`config.mk`:
```
export PLATFORM = asap7
export DESIGN_NAME = if_id
export DESIGN_NICKNAME = d
export VERILOG_FILES = /design/src/rtl/if_id_pkg.sv /design/src/rtl/pipe_reg.sv /design/src/rtl/if_id.sv
export SDC_FILE = /design/constraint.sdc
export NUM_CORES = 1
export LEC_CHECK = 0
export BUFFER_PORTS_ARGS = -buffer_cell BUFx2_ASAP7_75t_R
export CORE_AREA = 1.5 1.5 9.1 9.3
export CORNER = BC
export DETAILED_ROUTE_END_ITERATION = 7
export DIE_AREA = 0 0 10.6 10.8
export PLACE_DENSITY_LB_ADDON = 0.3
export SYNTH_ARGS = -nofsm -noshare
export SYNTH_HDL_FRONTEND = slang
export SYNTH_SLANG_ARGS = --single-unit
```
`constraint.sdc`:
```
# times in ps, capacitances in fF
create_clock -name clk -period 110 [get_ports clk]
set_clock_uncertainty 15 [all_clocks]
set_input_delay 22 -clock clk [delete_from_list [all_inputs] [get_ports clk]]
set_output_delay 22 -clock clk [all_outputs]
set_load 10 [all_outputs]
```
`src/rtl/if_id_pkg.sv`:
```
// +----------------------------------------------------------------------------+
// | Module      : if_id_pkg                                                    |
// | Description : Shared datapath defaults for the pipeline registers.         |
// | Revision    : 1.0 - initial release                                        |
// +----------------------------------------------------------------------------+
`default_nettype none

package if_id_pkg;

  localparam int unsigned        C_DATA_W   = 16;
  localparam logic [C_DATA_W-1:0] C_NOP_INST = 16'h0000;

endpackage : if_id_pkg

`default_nettype wire

```
`src/rtl/pipe_reg.sv`:
```
// +----------------------------------------------------------------------------+
// | Module      : pipe_reg                                                     |
// | Description : Pipeline register, async active-low reset, sync clear, en.   |
// | Revision    : 1.0 - initial release                                        |
// +----------------------------------------------------------------------------+
`default_nettype none

module pipe_reg #(
  parameter int unsigned      WIDTH   = 16,
  parameter logic [WIDTH-1:0] RST_VAL = '0,
  parameter logic [WIDTH-1:0] CLR_VAL = '0
) (
  input  logic             clk,
  input  logic             rst_n,
  input  logic             i_clr,
  input  logic             i_en,
  input  logic [WIDTH-1:0] i_d,
  output logic [WIDTH-1:0] o_q
);

  logic [WIDTH-1:0] r_q;

  // Clear outranks enable so a squash wins over a stall.
  always_ff @(posedge clk or negedge rst_n) begin
    if (!rst_n) begin
      r_q <= RST_VAL;
    end else if (i_clr) begin
      r_q <= CLR_VAL;
    end else if (i_en) begin
      r_q <= i_d;
    end
  end

  assign o_q = r_q;

endmodule : pipe_reg

`default_nettype wire

```
`src/rtl/if_id.sv`:
```
// +----------------------------------------------------------------------------+
// | Module      : if_id                                                        |
// | Description : IF/ID pipeline register with flush and stall.               |
// | Revision    : 1.0 - initial release                                        |
// +----------------------------------------------------------------------------+
`default_nettype none

module if_id
  import if_id_pkg::*;
#(
  parameter int unsigned       DATA_W   = C_DATA_W,
  parameter logic [DATA_W-1:0] NOP_INST = DATA_W'(C_NOP_INST)
) (
  input  logic              clk,
  input  logic              reset,
  input  logic              flush,
  input  logic              IFIDWrite,
  input  logic [DATA_W-1:0] inst,
  input  logic [DATA_W-1:0] PC_Plus2,
  output logic [DATA_W-1:0] instReg,
  output logic [DATA_W-1:0] PC_Plus2Reg
);

  // Both fields share clear and enable so they always move together.
  pipe_reg #(
    .WIDTH   (DATA_W),
    .RST_VAL (NOP_INST),
    .CLR_VAL (NOP_INST)
  ) u_inst_reg (
    .clk   (clk),
    .rst_n (reset),
    .i_clr (flush),
    .i_en  (IFIDWrite),
    .i_d   (inst),
    .o_q   (instReg)
  );

  pipe_reg #(
    .WIDTH   (DATA_W),
    .RST_VAL ('0),
    .CLR_VAL ('0)
  ) u_pc_reg (
    .clk   (clk),
    .rst_n (reset),
    .i_clr (flush),
    .i_en  (IFIDWrite),
    .i_d   (PC_Plus2),
    .o_q   (PC_Plus2Reg)
  );

endmodule : if_id

`default_nettype wire

```
==> results of run 1 <==
## power by group
| part | internal, W | leakage [nW] | switching [W] | total, W |
|---|---|---|---|---|
| Combinational | 0.000172 | 18.9 | 0.000206 | 0.000377 |
| Clock | 0.000139 | 0.538 | 0.000158 | 0.000297 |
| Sequential | 0.000311 | 3.40 | 0.0000135 | 0.000324 |
| Total | 0.000621 | 22.9 | 0.000378 | 0.000999 |
## critical path, stage by stage (launching register included)
cell and delay (ps):
DFFASRHQNx1 47, INVx1 12, BUFx6f 17
## kinds of logic (layout without fill, tap and decap cells)
| family | count (synthesis) | count (layout) | share of synthesized area |
|---|---|---|---|
| buffers and inverters | 43 | 191 | 0.130 |
| other | 1 | 32 | 0.00176 |
| flip-flops | 32 | 32 | 0.488 |
| AND/OR/NAND/NOR | 64 | 64 | 0.230 |
| AO/OA/AOI/OAI | 32 | 32 | 0.150 |
## cell usage after synthesis
cell type and number:
BUFx12f 4, BUFx3 4, DFFASRHQNx1 32, NAND2x1 32
INVx1 32, TIEHIx1 1, AOI21x1 32, BUFx6f 3
OR2x4 4, OR2x2 28
## registers in the layout, summed over array words and instances (netlist names)
signal,cells
u_pc_reg.o_q,16
u_inst_reg.o_q,16
## metal layers
layer / routed length [um] / share of wire / global-route usage
M4: 49 / 0.082 / 0.0301
M5: 39 / 0.066 / 0.0280
M7: 0 / 0 / 0
M2: 206 / 0.35 / 0.124
M6: 0 / 0 / 0
M3: 299 / 0.50 / 0.145
## final cells by class
type / count / area share
tie cells: 32 / 0.0344
repair buffers: 151 / 0.343
clock inverters: 1 / 0.00179
well taps: 56 / 0.0401
multi-input cells: 96 / 0.232
inverters: 32 / 0.0344
clock buffers: 7 / 0.0165
flip-flops and latches: 32 / 0.298
## worst max-delay path by stage
stage | cells after the start | from | to | slack [ps]
after global routing | 2 | u_inst_reg.o_q[5] | instReg[5] | -50
after CTS | 2 | u_pc_reg.o_q[1] | PC_Plus2Reg[1] | -42
after global placement | 5 | IFIDWrite | u_pc_reg.o_q[1] | -18
after detailed placement | 5 | IFIDWrite | u_inst_reg.o_q[2] | -20
final | 2 | u_inst_reg.o_q[5] | instReg[5] | -43
after floorplan | 1 | u_pc_reg.o_q[0] | PC_Plus2Reg[0] | 1
## what timing repair did
item / CTS / global route
hold buffers: 70 / 0
setup endpoints to repair: 33 / 36
endpoints found under the hold margin: 64 / 0
gates resized for setup: 96 / 0
cloned: 0 / 0
setup buffers: 3 / 1
## per-stage QoR
step            util  area (um^2)  instances  setup TNS [ps]  total power (W)
2_1_floorplan      -         26.2        203               0         0.000540
3_3_place_gp   0.565         32.3        326            -494         0.000609
3_5_place_dp   0.565         32.3        326            -525         0.000611
4_1_cts        0.712         40.7        407           -1288         0.000999
5_1_grt        0.712         40.7        407           -1452          0.00103
6_report       0.712         40.7        407           -1280         0.000999
==> flow_summary.yaml, run 1 <==
outcome:
  status: "complete, but fails checks"
  violations: "setup timing"
timing:
  whs_ps: 3.90
  worstMarginPinSlew_ps: 41.0
  finalWorstSetupSlack_ps: -42.5
  fmax_mhz: 6560
  setup_viol: 36
  fin_crit_sh: 1.39
  rsz0062_at_grt: "true"
  min_period_ps: 153
  max_slew_margin: 0.872
  hold_viol_final: 0
  drv_slew: 0
critical_path:
  setup.worst_path.start_class: "flip-flop"
  r2r_end: "u_inst_reg.o_q[0]"
  critPathKind: "reg2out"
  worst_ep_arrival_time_ps: 116
  r2r-start: "u_inst_reg.o_q[0]"
  cp-end-kind: "primary output"
  r2r_setup_slack_ps: -2
  crit_required_ps: 73
  r2r_cells: 3
  crit_path_max_fanout: 2
clocking:
  clk_latency_ps: 37
  clkTransAtPathRegs_ps: 25
  clkSinkCount: 32
  cts_buffer_depth: 2
  cts_root_buf: "BUFx2"
  htree_levels: 2
  numCtsBuffers: 5
  tritoncts: "built"
detailed_routing:
  post_drt_wl_per_cell_um: 1.46
  wl_um: 594
  drt_iter0_drc: 16
  drc_errors: 0
  drtAntennaViolNets: 0
  viasPerCell: 5.00
  firstDrtPassIters: 4
  dr_total_vias: 2037
grt:
  grt_max_degree: 30
  groute.usage.overall: 0.0673
  overflow: 0
  grt_pass1_vias: 2110
  grt_pass1_wl_um: 972
power_and_ir_drop:
  ir_worst_vdd_mv: 7.18
  leakagePower_nw: 22.9
  power-per-cell-area_nw_per_um2: 24500
logic_synthesis:
  synth.largest_area_cell: "DFFASRHQNx1"
  syn_area_per_cell_um2: 0.145
  synth_warnings: 1
  synth_top_area_share: 0.488
  yosysSeqAreaShare: 0.488
  yosysUniqueCellTypes: 10
  ys_ff_latch: 32
  synth_cells: 172
  synthTopCellsByArea: "DFFASRHQNx1 49%, AOI21x1 15%, NAND2x1 11%, OR2x2 9.9%, INVx1 5.6%"
  netlist_area_um2: 24.9
placement:
  post-place-ws_ps: -19.9
  post-dp-hpwl_um: 391
  portBuffers: 67
  place_congestion: 0.504
hold_path:
  hp-start: "PC_Plus2[12]"
  min_path_cells: 5
  hold_end: "u_pc_reg.o_q[12]"
  hp-class: "in2reg"
layout:
  nets: 386
  synthToLayoutAreaGrowth_pct: 63.8
  final_common_cell: "BUFx2"
  most-common-layout-cells: "111 x BUFx2, 39 x BUFx6f"
  drive_gt1_frac: 0.544
  nFillCells: 290
  diodes: 0
  multiInputGateArea_um2: 9.45
  final-seq-area_um2: 12.1
floorplan:
  start_util: 0.435
  core_um2: 57.2
  die_x_um: 10.6
  dieArea_um2: 114
  pin_count: 68
  die-height_um: 10.8
  num_rows: 28
run:
  max_cap_violations: 0
No activity file was read; power rests on OpenSTA's default activity.
==> run 2, diff against run 1 <==
==> config.mk (replaced) <==
export PLATFORM = asap7
export DESIGN_NAME = if_id
export DESIGN_NICKNAME = d
export VERILOG_FILES = /design/src/rtl/if_id_pkg.sv /design/src/rtl/pipe_reg.sv /design/src/rtl/if_id.sv
export SDC_FILE = /design/constraint.sdc
export NUM_CORES = 1
export LEC_CHECK = 0
export BUFFER_PORTS_ARGS = -buffer_cell BUFx3_ASAP7_75t_R
export CORE_AREA = 1.5 1.5 9 9.2
export CORNER = BC
export DETAILED_ROUTE_END_ITERATION = 7
export DIE_AREA = 0 0 10.5 10.7
export PLACE_DENSITY_LB_ADDON = 0.3
export SYNTH_ARGS = -nofsm -noshare
export SYNTH_HDL_FRONTEND = slang
export SYNTH_HIERARCHICAL = 1
export SYNTH_MINIMUM_KEEP_SIZE = 0
export SYNTH_SLANG_ARGS = --single-unit
==> run 2 against run 1 <==
  * The flow still finishes with violations (setup timing)
  * Clock-buffer cell count increased by 1
  * Synthesized area is 2.3% lower
  * Routed wire length fell by 7.6%
==> flow_summary.yaml, run 2 <==
detailed_routing:
  post_drt_wl_per_cell_um: 1.37
  viasPerCell: 5.01
  drt_iter0_drc: 12
  drtAntennaViolNets: 0
  dr_total_vias: 2011
  firstDrtPassIters: 2
  drc_errors: 0
  wl_um: 549
placement:
  post-dp-hpwl_um: 372
  portBuffers: 67
  place_congestion: 0.512
layout:
  most-common-layout-cells: "76 x BUFx2, 40 x BUFx3, 36 x BUFx6f"
  synthToLayoutAreaGrowth_pct: 66.1
  drive_gt1_frac: 0.536
  final_common_cell: "BUFx2"
  nets: 380
  diodes: 0
power_and_ir_drop:
  leakagePower_nw: 22.5
  ir_worst_vdd_mv: 8.11
  p_sw_w: 0.000360
  p_int_w: 0.000609
  swShare: 0.372
  share_seq_of_total_power: 0.335
  power-per-cell-area_nw_per_um2: 24000
  clkPwrFrac: 0.277
  p_total_w: 0.000969
  p_comb_frac: 0.388
critical_path:
  worst_ep_arrival_time_ps: 115
  critPathKind: "reg2out"
  r2r_setup_slack_ps: -3
  r2r-start: "u_pc_reg/o_q[9]"
  crit_required_ps: 73
  cp-end-kind: "primary output"
  setup.worst_path.start_class: "flip-flop"
  crit_path_max_fanout: 2
  crit_buf_inv: 2
  r2r_end: "u_pc_reg/o_q[9]"
  cpPeakStageDelay_ps: 47
  cpMaxStageDelayCell: "DFFASRHQNx1"
  cp_top_family: "flip-flops"
  r2r_cells: 3
  cp_cell_sequence: "INVx1 -> BUFx6f"
hold_path:
  min_path_cells: 5
  hp-start: "PC_Plus2[13]"
  hp-class: "in2reg"
  hold_end: "u_pc_reg/o_q[13]"
floorplan:
  core_um2: 56.3
  die-height_um: 10.7
  die_x_um: 10.5
  start_util: 0.431
  pin_count: 68
  dieArea_um2: 112
  num_rows: 28
timing:
  drv_slew: 0
  fmax_mhz: 6570
  finalWorstSetupSlack_ps: -42.2
  hold_viol_final: 0
  setup_tns_ps: -1237
  max_slew_margin: 0.678
  setup_viol: 33
  worstMarginPinSlew_ps: 103
  fin_crit_sh: 1.38
  rsz0062_at_grt: "true"
  min_period_ps: 152
clocking:
  cts_buffer_depth: 2
  tritoncts: "built"
  clk_latency_ps: 37
  numCtsBuffers: 5
  htree_levels: 2
  clkSinkCount: 32
  clkTransAtPathRegs_ps: 22
  cts_root_buf: "BUFx2"
logic_synthesis:
  synth_warnings: 34
  syn_area_per_cell_um2: 0.141
  postSynth.asyncResetShare: 1.00
  synthFlopType: "DFFASRHQNx1"
  synth.largest_area_cell: "DFFASRHQNx1"
  synth_cells: 172
  yosysUniqueCellTypes: 8
  synthTopCellsByCount: "32 x AOI21x1, 32 x DFFASRHQNx1, 32 x INVx1, 32 x NAND2x1, 32 x OR2x2"
  synthTopCellsByArea: "DFFASRHQNx1 50%, AOI21x1 15%, NAND2x1 12%, OR2x2 12%, INVx1 5.8%"
  synth_top_area_share: 0.499
  ys_ff_latch: 32
  yosysSeqAreaShare: 0.499
  netlist_area_um2: 24.3
run:
  max_cap_violations: 0
outcome:
  status: "complete, but fails checks"
  violations: "setup timing"
grt:
  groute.usage.overall: 0.0652
  grt_pass1_wl_um: 925
  overflow: 0
  grt_max_degree: 33
  grt_pass1_vias: 2144
==> run 2: layer usage <==
metal | track usage | routed length (um) | up-vias
M3 | 0.143 | 284 | 110
M1 | - | - | 815
M4 | 0.0244 | 40 | 47
M5 | 0.0382 | 45 | 0
M6 | 0 | 0 | 0
M2 | 0.113 | 179 | 1039
M7 | 0 | 0 | -
==> run 2: worst max path at each step <==
stage | end | slack [ps] | start | cells past startpoint
CTS | instReg[12] | -42 | u_inst_reg/o_q[12] | 2
global route | instReg[12] | -48 | u_inst_reg/o_q[12] | 2
floorplan | PC_Plus2Reg[0] | 1 | u_pc_reg/o_q[0] | 1
finish | PC_Plus2Reg[5] | -42 | u_pc_reg/o_q[5] | 2
detailed placement | u_pc_reg/o_q[3] | -9 | IFIDWrite | 4
global placement | u_pc_reg/o_q[4] | -8 | IFIDWrite | 4
==> run 2: stage by stage <==
stage | setup slack, ps | util | instance area [um^2] | instances | hold slack [ps]
final | -42.2 | 0.716 | 40.4 | 401 | 4.11
after global routing | -47.7 | 0.716 | 40.4 | 401 | 3.46
after detailed placement | -9.03 | 0.580 | 32.7 | 323 | 17.6
after floorplan | 1.08 | - | 25.6 | 202 | -9.90
after global placement | -7.90 | 0.580 | 32.7 | 323 | 16.6
after CTS | -42.2 | 0.715 | 40.3 | 400 | 3.47
==> run 2: cell families after synthesis <==
logic type             count (synthesis)  share of synthesized area
AND/OR/NAND/NOR                       64                      0.230
buffers and inverters                 42                      0.113
AO/OA/AOI/OAI                         32                      0.154
flip-flops                            32                      0.499
other                                  2                    0.00360
==> run 2: timing repair <==
action / 4_1_cts / 5_1_grt
endpoints found under the hold margin: 64 / 0
hold buffers: 69 / 0
endpoints found under the setup margin: 32 / 32
gates resized for setup: 64 / 0
setup buffers: 0 / 1
==> run 2: cell type report <==
type	count	area (um^2)
Multi-Input combinational cell	96	9.33
Fill cell	307	16.0
Tap cell	56	1.63
Inverter	32	1.40
Clock buffer	8	0.685
Sequential cell	32	12.1
Timing Repair Buffer	145	13.8
Tie cell	32	1.40
==> run 2: worst min-delay path: stages <==
cell	delay [ps]
BUFx2	11
BUFx3	11
BUFx2	12
NAND2x1	7
AOI21x1	7
==> run 2: power groups by stage <==
stage,clock (W),combinational [W],sequential [W]
finish,0.000268,0.000376,0.000325
global route,0.000282,0.000390,0.000326
CTS,0.000271,0.000374,0.000325
detailed placement,0,0.000290,0.000333
global placement,0,0.000289,0.000333
floorplan,0,0.000197,0.000331
==> run 3, diff against run 2 <==
--- a/config.mk
+++ b/config.mk
@@ -6,11 +6,13 @@
 export NUM_CORES = 1
 export LEC_CHECK = 0
 export BUFFER_PORTS_ARGS = -buffer_cell BUFx3_ASAP7_75t_R
+export CAP_MARGIN = 40
 export CORE_AREA = 1.5 1.5 9 9.2
 export CORNER = BC
 export DETAILED_ROUTE_END_ITERATION = 7
 export DIE_AREA = 0 0 10.5 10.7
 export PLACE_DENSITY_LB_ADDON = 0.3
+export REMOVE_ABC_BUFFERS = 1
 export SYNTH_ARGS = -nofsm -noshare
 export SYNTH_HDL_FRONTEND = slang
 export SYNTH_HIERARCHICAL = 1
==> run 3 against run 2 <==
  * The run still ends with setup timing unresolved
  * Final cell count decreased by 0.50%
  * Non-clock buffer count decreased by 1
  * Die area unchanged
  * Largest power group unchanged
  * Critical endpoint is now instReg[4]
  * Global-route usage decreased by 0.22 points
  * Fmax increased by 0.42%
  * Sequential share of layout area about the same
  * Register-to-register slack about the same
  * Sequential power about the same
  * Clock-buffer cell count decreased by 1
  * Critical path depth unchanged
  * Total power increased by 0.73%
==> flow_summary.yaml, run 3 (synthesis results as in run 2) <==
outcome:
  status: "complete, but fails checks"
  violations: "setup timing"
timing:
  max_slew_margin: 0.677
  min_period_ps: 152
  hold_viol_final: 0
  fin_crit_sh: 1.38
  drv_slew: 0
  rsz0062_at_grt: "true"
  setup_viol: 34
  fmax_mhz: 6600
  finalWorstSetupSlack_ps: -41.5
  worstMarginPinSlew_ps: 103
  setup_tns_ps: -1221
  whs_ps: 4.60
grt:
  grt_max_degree: 33
  groute.usage.overall: 0.0630
  grt_pass1_wl_um: 910
  overflow: 0
  grt_pass1_vias: 2115
floorplan:
  core_um2: 56.3
  die_x_um: 10.5
  num_rows: 28
  die-height_um: 10.7
  pin_count: 68
  dieArea_um2: 112
  start_util: 0.431
critical_path:
  r2r_setup_slack_ps: -3
  setup.worst_path.start_class: "flip-flop"
  crit_required_ps: 73
  crit_path_max_fanout: 2
  critPathKind: "reg2out"
  worst_ep_arrival_time_ps: 115
  cp-end-kind: "primary output"
detailed_routing:
  drc_errors: 0
  post_drt_wl_per_cell_um: 1.36
  firstDrtPassIters: 3
  dr_total_vias: 1975
  viasPerCell: 4.95
  drtAntennaViolNets: 0
  wl_um: 544
  drt_iter0_drc: 7
run:
  max_cap_violations: 0
layout:
  fin_area_um2: 40.4
  drive_gt1_frac: 0.534
  most-common-layout-cells: "75 x BUFx2, 38 x BUFx6f, 37 x BUFx3"
  fin_cells: 399
  final_common_cell: "BUFx2"
  diodes: 0
  nets: 379
  synthToLayoutAreaGrowth_pct: 66.2
placement:
  dpl-instance-area_um2: 32.6
  post-dp-hpwl_um: 371
  place_inst: 321
  place_congestion: 0.505
  portBuffers: 67
clocking:
  numCtsBuffers: 5
  tritoncts: "built"
  clkSinkCount: 32
  clk_latency_ps: 36
  cts_root_buf: "BUFx2"
  cts_buffer_depth: 2
  htree_levels: 2
  clkTransAtPathRegs_ps: 21
hold_path:
  hp-class: "in2reg"
power_and_ir_drop:
  ir_worst_vdd_mv: 6.50
  power-per-cell-area_nw_per_um2: 24200
  leakagePower_nw: 22.6
  p_total_w: 0.000976
## run 3: cell types whose count changed in the layout (fill, tap and decap cells not counted)
cell,previous run,this run
BUFx8,1,0
BUFx12,0,1
BUFx2,76,75
BUFx3,40,37
BUFx6f,36,38
## run 3: layout make-up
class | count | area (um^2)
fill | 291 | 16.0
inverter | 32 | 1.40
multi-input combinational | 96 | 9.33
sequential | 32 | 12.1
tap | 56 | 1.63
tie | 32 | 1.40
clock buffer | 7 | 0.671
timing repair buffer | 144 | 13.8
## run 3: timing repair
item                                    in CTS  in global routing
hold endpoints to repair                    64                  0
endpoints found under the setup margin      32                 33
hold buffers                                69                  0
setup buffers                                1                  1
pin swaps                                    0                  0
resized for setup                           64                  0
gates cloned                                 0                  0
## run 3: layer usage
metal / vias up / wire length [um] / track usage
M3: 113 / 273 / 0.138
M6: 0 / 0 / 0
M5: 0 / 40 / 0.0299
M4: 43 / 42 / 0.0287
M7: - / 0 / 0
M1: 812 / - / -
M2: 1007 / 188 / 0.110
## run 3: metrics by stage
step,worst slack (ps),util
after detailed placement,-11.8,0.579
after global routing,-46.2,0.717
after CTS,-40.8,0.715
after floorplan,1.08,-
after global placement,-11.1,0.579
final,-41.5,0.717
## run 3: path summary, 6_finish.rpt
kind                                     from  depth (start not counted)                 end
max in group asynchronous               reset                          3    u_pc_reg/o_q[14]
hold / removal                          flush                          4    u_pc_reg/o_q[10]
setup reg to reg           u_inst_reg/o_q[14]                          3  u_inst_reg/o_q[14]
min in group asynchronous               reset                          3    u_pc_reg/o_q[10]
setup / recovery            u_inst_reg/o_q[4]                          2          instReg[4]
hold reg to reg              u_pc_reg/o_q[15]                          2    u_pc_reg/o_q[15]
## run 3: report_power, final
| part | internal [W] | switching (W) |
|---|---|---|
| clock | 0.000134 | 0.000140 |
| sequential | 0.000311 | 0.0000134 |
| combinational | 0.000173 | 0.000204 |
| total | 0.000618 | 0.000357 |
## run 3: worst max-delay path, stage by stage, from the launching register on
cell         delay, ps
DFFASRHQNx1         46
INVx1               12
BUFx6f              18
